`config.mk`:
```
export PLATFORM = ihp-sg13g2
export DESIGN_NAME = mig7_traffic
export DESIGN_NICKNAME = d
export VERILOG_FILES = /design/src/rtl/mig7_traffic_pkg.sv /design/src/rtl/mig7_traffic_pattern_gen.sv /design/src/rtl/mig7_traffic.sv
export SDC_FILE = /design/constraint.sdc
export NUM_CORES = 1
export LEC_CHECK = 0
export BUFFER_PORTS_ARGS = -buffer_cell sg13g2_buf_2
export CAP_MARGIN = 20
export CORE_ASPECT_RATIO = 1.5
export CORE_MARGIN = 24
export CORE_UTILIZATION = 51
export DETAILED_ROUTE_END_ITERATION = 8
export PLACE_DENSITY = 0.77
export SLEW_MARGIN = 10
export SYNTH_ARGS = -nofsm -noshare
export SYNTH_HDL_FRONTEND = slang
export SYNTH_SLANG_ARGS = --single-unit
```
`constraint.sdc`:
```
create_clock -name clk -period 2.05 [get_ports clk]
set_clock_uncertainty 0.2 [all_clocks]
set_input_delay 0.3075 -clock clk [delete_from_list [all_inputs] [get_ports clk]]
set_output_delay 0.3075 -clock clk [all_outputs]
set_load 0.005 [all_outputs]
```
`src/rtl/mig7_traffic_pkg.sv`:
```
// Shared types and constants for the MIG7 traffic generator.
// Holds FSM states, MIG command codes and the LFSR definition.
package mig7_traffic_pkg;

  typedef enum logic [2:0] {
    S_IDLE,
    S_CAL,
    S_WR,
    S_RD,
    S_DRAIN,
    S_FIN
  } state_e;

  localparam logic [2:0] CMD_WR = 3'b000;
  localparam logic [2:0] CMD_RD = 3'b001;

  localparam logic [1:0] MODE_WR   = 2'b00;
  localparam logic [1:0] MODE_RD   = 2'b01;
  localparam logic [1:0] MODE_WRRD = 2'b10;
  localparam logic [1:0] MODE_LOOP = 2'b11;

  localparam logic [31:0] LFSR_POLY = 32'h8020_0003;
  localparam logic [31:0] LFSR_SEED = 32'hACE1_0001;

  // Right-shifting Galois LFSR: taps applied when the shifted-out bit is 1.
  function automatic logic [31:0] lfsr_next(input logic [31:0] s);
    lfsr_next = {1'b0, s[31:1]} ^ (s[0] ? LFSR_POLY : 32'h0);
  endfunction

endpackage

```
`src/rtl/mig7_traffic_pattern_gen.sv`:
```
// Beat address and data generator, shared by the issue and check sides.
// init reloads base/seed; step advances one beat.
module mig7_pattern_gen
  import mig7_traffic_pkg::*;
#(
  parameter int ADDR_W    = 28,
  parameter int DATA_W    = 128,
  parameter int ADDR_STEP = 8
) (
  input  logic              clk,
  input  logic              rst_n,
  input  logic              init,
  input  logic              step,
  input  logic              pattern,
  input  logic [ADDR_W-1:0] base_addr,
  output logic [ADDR_W-1:0] addr,
  output logic [DATA_W-1:0] data
);

  logic [ADDR_W-1:0] addr_q, addr_d;
  logic [31:0]       lfsr_q, lfsr_d;
  logic [31:0]       lane;

  always_comb begin
    addr_d = addr_q;
    lfsr_d = lfsr_q;
    if (init) begin
      addr_d = base_addr;
      lfsr_d = LFSR_SEED;
    end else if (step) begin
      addr_d = addr_q + ADDR_W'(ADDR_STEP);
      lfsr_d = lfsr_next(lfsr_q);
    end
  end

  always_ff @(posedge clk) begin
    if (!rst_n) begin
      addr_q <= '0;
      lfsr_q <= '0;
    end else begin
      addr_q <= addr_d;
      lfsr_q <= lfsr_d;
    end
  end

  assign lane = pattern ? lfsr_q : 32'(addr_q);
  assign addr = addr_q;
  assign data = {(DATA_W/32){lane}};

endmodule

```
`src/rtl/mig7_traffic.sv`:
```
// MIG7 user-interface traffic generator: write, read-check and loop modes.
// Reads are checked in order against an independent pattern generator.
module mig7_traffic
  import mig7_traffic_pkg::*;
#(
  parameter int ADDR_W    = 28,
  parameter int DATA_W    = 128,
  parameter int LEN_W     = 16,
  parameter int ADDR_STEP = 8
) (
  input  logic                clk,
  input  logic                rst_n,
  input  logic                start,
  input  logic                stop,
  input  logic [1:0]          mode,
  input  logic                pattern,
  input  logic [ADDR_W-1:0]   base_addr,
  input  logic [LEN_W-1:0]    length,
  output logic                busy,
  output logic                done,
  output logic                pass,
  output logic [31:0]         err_cnt,
  output logic [ADDR_W-1:0]   err_addr,
  output logic [15:0]         loops,
  output logic [ADDR_W-1:0]   app_addr,
  output logic [2:0]          app_cmd,
  output logic                app_en,
  output logic [DATA_W-1:0]   app_wdf_data,
  output logic                app_wdf_end,
  output logic [DATA_W/8-1:0] app_wdf_mask,
  output logic                app_wdf_wren,
  input  logic [DATA_W-1:0]   app_rd_data,
  input  logic                app_rd_data_valid,
  input  logic                app_rdy,
  input  logic                app_wdf_rdy,
  input  logic                init_calib_complete,
  output logic                app_sr_req,
  output logic                app_ref_req,
  output logic                app_zq_req
);

  localparam int CW = LEN_W + 1;

  state_e            state_q, state_d;
  logic [1:0]        mode_q, mode_d;
  logic              pattern_q, pattern_d;
  logic [ADDR_W-1:0] base_q, base_d;
  logic [CW-1:0]     len_q, len_d;
  logic [CW-1:0]     iss_q, iss_d;
  logic [CW-1:0]     ret_q, ret_d;
  logic              cmd_done_q, cmd_done_d;
  logic              dat_done_q, dat_done_d;
  logic              stop_q, stop_d;
  logic              pass_q, pass_d;
  logic [15:0]       loops_q, loops_d;
  logic [31:0]       err_cnt_q, err_cnt_d;
  logic [ADDR_W-1:0] err_addr_q, err_addr_d;
  logic              cmp_vld_q, cmp_vld_d;
  logic              cmp_bad_q, cmp_bad_d;
  logic [ADDR_W-1:0] cmp_addr_q, cmp_addr_d;

  logic              iss_init, iss_step;
  logic              chk_init, chk_step;
  logic [ADDR_W-1:0] iss_addr, chk_addr;
  logic [DATA_W-1:0] iss_data, chk_data;
  logic              go, cmd_acc, dat_acc;
  logic              cmd_now, dat_now;
  logic              rd_vld, loop_again;

  mig7_pattern_gen #(
    .ADDR_W    (ADDR_W),
    .DATA_W    (DATA_W),
    .ADDR_STEP (ADDR_STEP)
  ) u_iss_gen (
    .clk       (clk),
    .rst_n     (rst_n),
    .init      (iss_init),
    .step      (iss_step),
    .pattern   (pattern_q),
    .base_addr (base_q),
    .addr      (iss_addr),
    .data      (iss_data)
  );

  mig7_pattern_gen #(
    .ADDR_W    (ADDR_W),
    .DATA_W    (DATA_W),
    .ADDR_STEP (ADDR_STEP)
  ) u_chk_gen (
    .clk       (clk),
    .rst_n     (rst_n),
    .init      (chk_init),
    .step      (chk_step),
    .pattern   (pattern_q),
    .base_addr (base_q),
    .addr      (chk_addr),
    .data      (chk_data)
  );

  // A pending stop blocks only the start of a fresh write beat.
  assign go = ~stop_q | cmd_done_q | dat_done_q;

  assign app_en = ((state_q == S_WR) && !cmd_done_q && go) ||
                  ((state_q == S_RD) && !stop_q);
  assign app_wdf_wren = (state_q == S_WR) && !dat_done_q && go;
  assign app_wdf_end  = app_wdf_wren;
  assign app_wdf_mask = '0;
  assign app_cmd      = (state_q == S_RD) ? CMD_RD : CMD_WR;
  assign app_addr     = iss_addr;
  assign app_wdf_data = iss_data;
  assign app_sr_req   = 1'b0;
  assign app_ref_req  = 1'b0;
  assign app_zq_req   = 1'b0;

  assign cmd_acc = app_en & app_rdy;
  assign dat_acc = app_wdf_wren & app_wdf_rdy;
  assign cmd_now = cmd_done_q | cmd_acc;
  assign dat_now = dat_done_q | dat_acc;
  assign rd_vld  = app_rd_data_valid &&
                   ((state_q == S_RD) || (state_q == S_DRAIN));
  assign chk_step = rd_vld;

  assign loop_again = (state_q == S_FIN) && (mode_q == MODE_LOOP) && !stop_q;
  assign done     = (state_q == S_FIN) && !loop_again;
  assign busy     = (state_q != S_IDLE) && !done;
  assign pass     = done ? (err_cnt_q == '0) : pass_q;
  assign err_cnt  = err_cnt_q;
  assign err_addr = err_addr_q;
  assign loops    = loops_q;

  always_comb begin
    state_d    = state_q;
    mode_d     = mode_q;
    pattern_d  = pattern_q;
    base_d     = base_q;
    len_d      = len_q;
    iss_d      = iss_q;
    ret_d      = ret_q;
    cmd_done_d = cmd_done_q;
    dat_done_d = dat_done_q;
    stop_d     = stop_q | (stop && (state_q != S_IDLE));
    pass_d     = pass_q;
    loops_d    = loops_q;
    err_cnt_d  = err_cnt_q;
    err_addr_d = err_addr_q;
    iss_init   = 1'b0;
    iss_step   = 1'b0;
    chk_init   = 1'b0;

    cmp_vld_d  = rd_vld;
    cmp_bad_d  = app_rd_data != chk_data;
    cmp_addr_d = chk_addr;
    if (rd_vld) ret_d = ret_q + CW'(1);
    if (cmp_vld_q && cmp_bad_q) begin
      if (err_cnt_q != '1) err_cnt_d = err_cnt_q + 32'd1;
      if (err_cnt_q == '0) err_addr_d = cmp_addr_q;
    end

    unique case (state_q)
      S_IDLE: begin
        if (start) begin
          mode_d     = mode;
          pattern_d  = pattern;
          base_d     = base_addr;
          len_d      = (length == '0) ? (CW'(1) << LEN_W) : CW'(length);
          err_cnt_d  = '0;
          err_addr_d = '0;
          loops_d    = '0;
          stop_d     = 1'b0;
          pass_d     = 1'b0;
          state_d    = S_CAL;
        end
      end
      S_CAL: begin
        if (stop_q) begin
          state_d = S_FIN;
        end else if (init_calib_complete) begin
          iss_init   = 1'b1;
          chk_init   = 1'b1;
          iss_d      = '0;
          ret_d      = '0;
          cmd_done_d = 1'b0;
          dat_done_d = 1'b0;
          state_d    = (mode_q == MODE_RD) ? S_RD : S_WR;
        end
      end
      S_WR: begin
        if (cmd_now && dat_now) begin
          cmd_done_d = 1'b0;
          dat_done_d = 1'b0;
          iss_step   = 1'b1;
          iss_d      = iss_q + CW'(1);
          if (iss_q + CW'(1) == len_q) begin
            iss_d    = '0;
            iss_init = 1'b1;
            state_d  = (mode_q == MODE_WR) ? S_FIN : S_RD;
          end
        end else if (stop_q && !cmd_done_q && !dat_done_q) begin
          state_d = S_FIN;
        end else begin
          cmd_done_d = cmd_now;
          dat_done_d = dat_now;
        end
      end
      S_RD: begin
        if (stop_q) begin
          state_d = S_DRAIN;
        end else if (cmd_acc) begin
          iss_step = 1'b1;
          iss_d    = iss_q + CW'(1);
          if (iss_q + CW'(1) == len_q) state_d = S_DRAIN;
        end
      end
      S_DRAIN: begin
        if (ret_q == iss_q) state_d = S_FIN;
      end
      S_FIN: begin
        if (loop_again) begin
          loops_d    = loops_q + 16'd1;
          iss_init   = 1'b1;
          chk_init   = 1'b1;
          iss_d      = '0;
          ret_d      = '0;
          cmd_done_d = 1'b0;
          dat_done_d = 1'b0;
          state_d    = S_WR;
        end else begin
          pass_d  = (err_cnt_q == '0);
          state_d = S_IDLE;
        end
      end
      default: state_d = S_IDLE;
    endcase
  end

  always_ff @(posedge clk) begin
    if (!rst_n) begin
      state_q    <= S_IDLE;
      mode_q     <= '0;
      pattern_q  <= 1'b0;
      base_q     <= '0;
      len_q      <= '0;
      iss_q      <= '0;
      ret_q      <= '0;
      cmd_done_q <= 1'b0;
      dat_done_q <= 1'b0;
      stop_q     <= 1'b0;
      pass_q     <= 1'b0;
      loops_q    <= '0;
      err_cnt_q  <= '0;
      err_addr_q <= '0;
      cmp_vld_q  <= 1'b0;
      cmp_bad_q  <= 1'b0;
      cmp_addr_q <= '0;
    end else begin
      state_q    <= state_d;
      mode_q     <= mode_d;
      pattern_q  <= pattern_d;
      base_q     <= base_d;
      len_q      <= len_d;
      iss_q      <= iss_d;
      ret_q      <= ret_d;
      cmd_done_q <= cmd_done_d;
      dat_done_q <= dat_done_d;
      stop_q     <= stop_d;
      pass_q     <= pass_d;
      loops_q    <= loops_d;
      err_cnt_q  <= err_cnt_d;
      err_addr_q <= err_addr_d;
      cmp_vld_q  <= cmp_vld_d;
      cmp_bad_q  <= cmp_bad_d;
      cmp_addr_q <= cmp_addr_d;
    end
  end

endmodule

```
==> flow_metrics.tcl, run 1 <==
set metrics [dict create \
    outcome "finished, violations left" \
    violations "setup timing" \
    clk_latency_ps 270 \
    synth_comb_area_leader "simple AND/OR/NAND/NOR gates" \
    crit_path_end_kind "flop" \
    p_leak_nw 1715 \
    irDropWorstVdd_v 0.01646 \
    dp_hpwl_um 72500 \
    syn_area_um2 34700 \
    worstHoldPathCells 3 \
    grt_usage_pct 11.85 \
    p_comb_share_pct 19.2 \
    relSlewSlack_pct 88.73 \
    rows 83 \
    reg2reg_depth 13 \
    syn_avg_cell_area_um2 14.77 \
    fin_cells 3085 \
    yosysWarningCount 1 \
    post-route-period-util_pct 107.8 \
    setup_viol 78 \
    cts_tree "done" \
    drive_gt1_share_pct 20.84 \
    drt-total-wl_um 89960 \
    num-nets-final 3269 \
    grt_pass1_vias 17972 \
    synth_compound_area_share_pct 12.02 \
    p_switching_mw 4.200 \
    via_count 18415 \
    n_antenna_cell 0 \
    power_frac_clock_pct 29.4 \
    cts.root.buffer_cell "buf_16" \
    critPathKind "reg -> reg" \
    synth_top_flop_cell "dfrbpq_1" \
    viasPerCell 5.969 \
    cp-start-kind "flop" \
    ios 443 \
    cts_made_buffers 49 \
    placedCellCount 2978 \
    wl_per_cell_um 29.16 \
    die_w_um 261.0 \
    synth_xor_area_share_pct 5.773 \
    die_y_um 367.5 \
    htreeDepth 3 \
    syn_inst 2349 \
    routabilityCongestion 0.6281 \
    rsz0062_at_grt "yes" \
    cellPowerDensity_nw_per_um2 418.8 \
    seqPwrFrac_pct 51.4 \
    drtIter0Drc 1402 \
    cp.arrival_ps 2140 \
    tightest_slew_ps 282.7 \
    max_freq_mhz 452.7 \
    p_int_mw 14.10 \
    grt_max_degree 9 \
    swShare_pct 22.94 \
    fin_util_pct 65.52 \
    hold_viol 0 \
    hold_class "in -> reg" \
    start_util_pct 52.01 \
    dieArea_um2 95890 \
    overflow 0 \
    netlist-cell-type-count 38 \
    slew_violations 0 \
    fin_crit_ps 2209 \
    drv_cap 0 \
    drcViolationCount 0 \
    clock_path_buffers 3 \
    cts_sinks 315 \
    synthToLayoutAreaGrowth_pct 25.97 \
    crit_required_ps 1980 \
    synth-seq-cells 315 \
    core_um2 66710 \
    portBuffers 421 \
    first_pass_iters 5 \
    worstPathMaxFanout 6 \
    ant_nets 0 \
    ys_seq_area_share_pct 44.48 \
    drv_fanout 0 \
    fin_ws_ps -159.2 \
    synthSimpleGateAreaFrac_pct 23.81 \
    synth.area.mux_share_pct 3.190 \
    clk_pin_slew_ps 20 \
    grt_pass1_wl_um 132700 \
    nWellTaps 0 \
    grt_antenna_before_repair 0 \
]
## through the flow
step                      hold WS, ps  TNS [ps]  setup slack [ps]  cell area (um2)  power (mW)
after floorplan                 62.82         0             17.52            37130       11.43
after detailed placement        66.39     -6553            -175.8            39860       12.67
final                           32.03     -7712            -159.2            43710       18.31
after CTS                      0.5823     -2853            -62.11            43080       18.15
after global routing            3.612    -13210            -226.5            43710       18.94
after global placement          64.10     -2280            -112.6            39860       12.57
## critical path: stages, from the launching register on
cell and delay (ps):
dfrbpq_2 180, nand4_1 170, buf_2 140, buf_2 90, nor4_2 190, mux2_1 150
nand4_1 140, buf_2 140, or2_1 130, o21ai_1 140, buf_8 140, buf_16 80
a22oi_1 80, a21oi_1 110
## final cells by class
cell class / count / area (um2)
multi-input cells: 1573 / 15920
fillers: 3268 / 23000
clock buffers: 50 / 2268
tie cells: 336 / 2439
flip-flops and latches: 315 / 15430
repair buffers: 750 / 7321
inverters: 61 / 332.0
## layout by cell type (no fill, tap or decap), types with 27 or more instances in the layout
| cell | Yosys | final |
|---|---|---|
| inv_1 | 61 | 61 |
| dlygate4sd3_1 | 0 | 27 |
| tiehi | 1 | 315 |
| a21oi_1 | 235 | 203 |
| xnor2_1 | 79 | 79 |
| xor2_1 | 59 | 59 |
| a22oi_1 | 47 | 47 |
| o21ai_1 | 80 | 80 |
| nand2_1 | 327 | 323 |
| buf_8 | 18 | 27 |
| nor4_1 | 43 | 33 |
| buf_1 | 325 | 217 |
| nand3_1 | 121 | 121 |
| dfrbpq_1 | 315 | 314 |
| nor2_1 | 152 | 148 |
| a21oi_2 | 10 | 42 |
| mux2_1 | 61 | 58 |
| nor3_1 | 62 | 55 |
| nand4_1 | 50 | 50 |
| and2_1 | 82 | 82 |
| buf_2 | 43 | 465 |
| buf_16 | 1 | 58 |
## Yosys cell counts (15+ instances only)
| cell | count | area [um2] |
|---|---|---|
| nand2_1 | 327 | 2373 |
| buf_1 | 325 | 2359 |
| dfrbpq_1 | 315 | 15430 |
| a21oi_1 | 235 | 2132 |
| nor2_1 | 152 | 1103 |
| nand3_1 | 121 | 1098 |
| and2_1 | 82 | 743.9 |
| o21ai_1 | 80 | 725.8 |
| xnor2_1 | 79 | 1147 |
| nor3_1 | 62 | 562.5 |
| inv_1 | 61 | 332.0 |
| mux2_1 | 61 | 1107 |
| xor2_1 | 59 | 856.4 |
| nand4_1 | 50 | 544.3 |
| a22oi_1 | 47 | 509.9 |
| buf_2 | 43 | 390.1 |
| nor4_1 | 43 | 468.1 |
| a221oi_1 | 26 | 377.4 |
| a21o_1 | 22 | 279.4 |
| nor2b_1 | 22 | 199.6 |
| buf_8 | 18 | 424.6 |
| nand2b_1 | 18 | 163.3 |
| or3_1 | 15 | 190.5 |
## metal layers
metal	wire (um)	global-route usage, %
Metal2	46080	30.41
Metal3	38780	17.94
Metal4	5057	0.3017
Metal5	39	0
## cells by family after synthesis
group	after synthesis
other	2
xor gates and xnor gates	138
muxes	61
DFF	315
AOI/OAI and AO/OA	420
buffers and inverters	459
and+or+nand+nor	954
## state kept, by name (all words and copies together) (netlist names), 28 cells and up
register,count
u_chk_gen.addr,28
err_addr,28
cmp_addr_q,28
err_cnt,32
u_chk_gen.lfsr_q,32
u_iss_gen.addr,28
u_iss_gen.lfsr_q,32
base_q,28
## repair_timing
item,4_1_cts,5_1_grt
hold buffers,26,1
resized for setup,55,70
setup endpoints to repair,77,183
pin swaps,32,40
hold endpoints to repair,26,1
setup buffers,13,19
## power groups by stage
stage | Combinational, mW | Clock, mW | Sequential (mW)
after floorplan | 2.19 | 0 | 9.25
after global placement | 3.11 | 0 | 9.46
after detailed placement | 3.20 | 0 | 9.48
after CTS | 3.33 | 5.40 | 9.41
after global routing | 3.85 | 5.62 | 9.47
final | 3.51 | 5.38 | 9.42
## worst paths after layout
| path | start | end | slack, ps |
|---|---|---|---|
| hold reg to reg | cmp_addr_q[3] | err_addr[3] | 80 |
| setup reg to reg | iss_q[3] | u_iss_gen.addr[20] | -160 |
| setup / recovery | iss_q[3] | u_iss_gen.addr[20] | -160 |
| hold / removal | base_addr[20] | base_q[20] | 30 |
Power figures use the tool's default switching activity.
==> run 2, diff against run 1 <==
--- a/config.mk
+++ b/config.mk
@@ -12,6 +12,7 @@
 export CORE_UTILIZATION = 51
 export DETAILED_ROUTE_END_ITERATION = 8
 export PLACE_DENSITY = 0.77
+export SKIP_CTS_REPAIR_TIMING = 1
 export SLEW_MARGIN = 10
 export SYNTH_ARGS = -nofsm -noshare
 export SYNTH_HDL_FRONTEND = slang
==> flow_metrics.tcl, run 2 (same netlist as run 1, synthesis figures left out) <==
set metrics [dict create \
    fin_util_pct 64.75 \
    wl_per_cell_um 28.90 \
    synthToLayoutAreaGrowth_pct 24.50 \
    first_pass_iters 5 \
    cts_made_buffers 49 \
    grt_pass1_vias 17686 \
    clk_pin_slew_ps 20 \
    wl_metal3_um 38510 \
    n_antenna_cell 0 \
    drv_cap 0 \
    clk_latency_ps 270 \
    drive_gt1_share_pct 20.15 \
    core_um2 66710 \
    violations "setup timing" \
    nWellTaps 0 \
    hold_class "in -> reg" \
    worstPathMaxFanout 7 \
    fin_tns_setup_ps -2772 \
    drt-total-wl_um 88640 \
    hold_viol 0 \
    dp_hpwl_um 72500 \
    fin_area_um2 43200 \
    irDropWorstVdd_v 0.01648 \
    crit_required_ps 1970 \
    cts_tree "done" \
    maxUsedRoutingLayer "Metal5" \
    ant_nets 0 \
    htreeDepth 3 \
    grt_pass1_wl_um 130300 \
    fin_ws_ps -95.79 \
    grt_antenna_before_repair 0 \
    rows 83 \
    viasPerCell 5.935 \
    routabilityCongestion 0.6281 \
    num-nets-final 3251 \
    final_common_cell "buf_2" \
    grt_max_degree 9 \
    portBuffers 421 \
    drtIter0Drc 1213 \
    drv_fanout 0 \
    fin_crit_ps 2146 \
    max_freq_mhz 466.0 \
    rsz0062_at_grt "yes" \
    outcome "finished, violations left" \
    r2r_setup_slack_ps -100 \
    via_count 18203 \
    cp-start-kind "flop" \
    place_area_um2 39860 \
    crit_path_end_kind "flop" \
    tightest_slew_ps 274.6 \
    dieArea_um2 95890 \
    final_cell_mix "buf_2, nand2_1, tiehi" \
    critPathKind "reg -> reg" \
    start_util_pct 52.01 \
    post-route-period-util_pct 104.7 \
    cp.arrival_ps 2060 \
    cts.root.buffer_cell "buf_16" \
    relSlewSlack_pct 89.05 \
    metal2_length_um 45620 \
    clock_path_buffers 3 \
    slew_violations 0 \
    grt_usage_pct 11.65 \
    die_w_um 261.0 \
    die_y_um 367.5 \
    ios 443 \
    cts_sinks 315 \
    overflow 0 \
    dr_wl_metal4_um 4514 \
    p_leak_nw 1728 \
    setup_viol 69 \
    cellPowerDensity_nw_per_um2 421.3 \
    drcViolationCount 0 \
    holdWs_ps 21.59 \
]
run 2: power by group:
| part | switching, mW | total, mW | internal [mW] |
|---|---|---|---|
| Combinational | 1.96 | 3.40 | 1.44 |
| Sequential | 0.369 | 9.41 | 9.04 |
| Clock | 1.83 | 5.38 | 3.55 |
run 2: stage by stage:
step | setup slack (ps) | instances | power, mW
detailed placement | -175.8 | 2978 | 12.67
global route | -223.9 | 3067 | 18.84
finish | -95.79 | 3067 | 18.20
floorplan | 17.52 | 2683 | 11.43
CTS | -196.7 | 3028 | 18.03
global placement | -112.6 | 2978 | 12.57
run 2: layout make-up:
type	count	area, um2
inverters	61	332.0
repair buffers	732	6924
multi-input cells	1573	15800
tie cells	336	2439
clock buffers	50	2268
flip-flops and latches	315	15430
fillers	3334	23520
run 2: worst paths after layout:
kind	start	to	depth (start not counted)
setup / recovery	iss_q[2]	u_iss_gen.lfsr_q[27]	12
hold / removal	base_addr[9]	base_q[9]	3
setup reg to reg	iss_q[2]	u_iss_gen.lfsr_q[27]	12
hold reg to reg	cmp_addr_q[3]	err_addr[3]	2
run 2: per-layer routing:
metal   vias to the layer above  GRT usage, %
Metal5                        -             0
Metal4                        2        0.2263
Metal3                      700         17.78
Metal2                     8381         29.79
Metal1                     9120             -
run 2: critical path, stage by stage (launching register included):
cell      delay [ps]
dfrbpq_1         180
nand4_1          110
buf_2            120
buf_8             90
nor3_2           110
mux2_1           180
or4_1            250
nor4_2           210
nand2_2          110
buf_8            120
buf_16            80
buf_16            70
a221oi_1         160
==> run 3, diff against run 2 <==
--- a/config.mk
+++ b/config.mk
@@ -9,9 +9,9 @@
 export CAP_MARGIN = 20
 export CORE_ASPECT_RATIO = 1.5
 export CORE_MARGIN = 24
-export CORE_UTILIZATION = 51
+export CORE_UTILIZATION = 56
 export DETAILED_ROUTE_END_ITERATION = 8
-export PLACE_DENSITY = 0.77
+export PLACE_DENSITY = 0.8
 export SKIP_CTS_REPAIR_TIMING = 1
 export SLEW_MARGIN = 10
 export SYNTH_ARGS = -nofsm -noshare
==> constraint.sdc (replaced) <==
create_clock -name clk -period 2.4 [get_ports clk]
set_clock_uncertainty 0.2 [all_clocks]
set_input_delay 0.36 -clock clk [delete_from_list [all_inputs] [get_ports clk]]
set_output_delay 0.36 -clock clk [all_outputs]
set_load 0.005 [all_outputs]
==> flow_metrics.tcl, run 3 (same netlist as run 1, synthesis figures left out) <==
set metrics [dict create \
    critPathKind "reg -> reg" \
    outcome "finished, final reports clean" \
    post-route-period-util_pct 96.67 \
    setup_viol 0 \
    drcViolationCount 0 \
    crit_path_end_kind "flop" \
    grt_pass1_vias 17289 \
    cp-start-kind "flop" \
    htreeDepth 3 \
    die_y_um 352.9 \
    portBuffers 421 \
    core_um2 60630 \
    relSlewSlack_pct 86.98 \
    cellPowerDensity_nw_per_um2 367.9 \
    viasPerCell 6.004 \
    synthToLayoutAreaGrowth_pct 19.82 \
    multi_input_area_um2 15560 \
    fin_area_um2 41580 \
    via_count 17869 \
    rows 79 \
    cts_made_buffers 49 \
    cts_sinks 315 \
    first_pass_iters 5 \
    drv_cap 0 \
    dieArea_um2 88650 \
    place_area_um2 39220 \
    clk_pin_slew_ps 20 \
    crit_required_ps 2340 \
    worstPathMaxFanout 6 \
    fill_cells 2899 \
    start_util_pct 57.23 \
    grt_pass1_wl_um 126700 \
    irDropWorstVdd_v 0.01440 \
    wl_per_cell_um 28.81 \
    grt_max_degree 9 \
    clk_latency_ps 260 \
    fin_util_pct 68.57 \
    dp_hpwl_um 70840 \
    overflow 0 \
    ios 443 \
    routabilityCongestion 0.6190 \
    final_cell_mix "buf_2, nand2_1, dfrbpq_1, tiehi, a21oi_1" \
    grt_antenna_before_repair 0 \
    hold_viol 0 \
    slew_violations 0 \
    max_freq_mhz 431.0 \
    seq_area_um2 15430 \
    cts_tree "done" \
    final_common_cell "buf_2" \
    drive_gt1_share_pct 17.57 \
    num-nets-final 3160 \
    drt-total-wl_um 85730 \
    die_w_um 251.2 \
    cp.arrival_ps 2260 \
    tightest_slew_ps 326.5 \
    grt_usage_pct 12.26 \
    nWellTaps 0 \
    clock_path_buffers 3 \
    cts.root.buffer_cell "buf_16" \
    ant_nets 0 \
    drtIter0Drc 1286 \
    fin_crit_ps 2320 \
    drv_fanout 0 \
    p_leak_nw 1432 \
    hold_class "in -> reg" \
    n_antenna_cell 0 \
]
[run 3: changes by cell type in the layout (fill, tap and decap cells not counted), moves of 3 or more]
cell,delta
a21oi_1,+22
nor2_2,-3
mux2_1,+3
nor4_2,-7
buf_2,-25
buf_1,-23
nor4_1,+7
dlygate4sd3_1,-15
a21oi_2,-22
mux2_2,-3
buf_4,+4
buf_8,-30
nor2_1,+3
[run 3: final timing paths]
kind / slack (ps) / startpoint / cells past startpoint / end
hold / removal: 70 / base_addr[3] / 3 / base_q[3]
setup reg to reg: 80 / iss_q[11] / 11 / state_q[2]
setup / recovery: 80 / iss_q[11] / 11 / state_q[2]
hold reg to reg: 80 / cmp_addr_q[6] / 2 / err_addr[6]
[run 3: stage by stage]
step,hold WS (ps),setup WS [ps],cells,setup TNS [ps],power [mW]
after global placement,66.86,156.1,2920,0,10.62
final,72.90,79.91,2976,0,15.29
after global routing,29.91,-13.31,2976,-13.31,15.79
after floorplan,62.82,336.2,2683,0,9.766
after CTS,32.08,-0.1311,2970,-0.1311,15.28
after detailed placement,72.15,91.99,2920,0,10.71
[run 3: layout make-up]
| class | instances | area share [%] |
|---|---|---|
| timing repair buffer | 641 | 13.34 |
| clock buffer | 50 | 5.455 |
| multi-input combinational | 1573 | 37.43 |
| sequential | 315 | 37.12 |
| inverter | 61 | 0.7986 |
| tie | 336 | 5.865 |
[run 3: worst max-delay path, stage by stage (launching register included)]
cell and delay, ps:
dfrbpq_1 230, nand4_1 240, buf_1 140, nor4_2 210, mux2_1 160, nand4_1 190, buf_1 130, nor4_2 170
buf_1 140, o21ai_1 130, nand3b_1 150, a21oi_2 90
[run 3: metal layers]
layer   wire length, um  track usage, %
Metal3            37940           18.92
Metal4             4882          0.6854
Metal5                0               0
Metal2            42910           30.51
[run 3: where the power goes]
group	switching, mW	total, mW	internal [mW]
Combinational	1.56	2.64	1.08
Sequential	0.344	8.07	7.72
Clock	1.55	4.59	3.03
Total	3.46	15.3	11.8
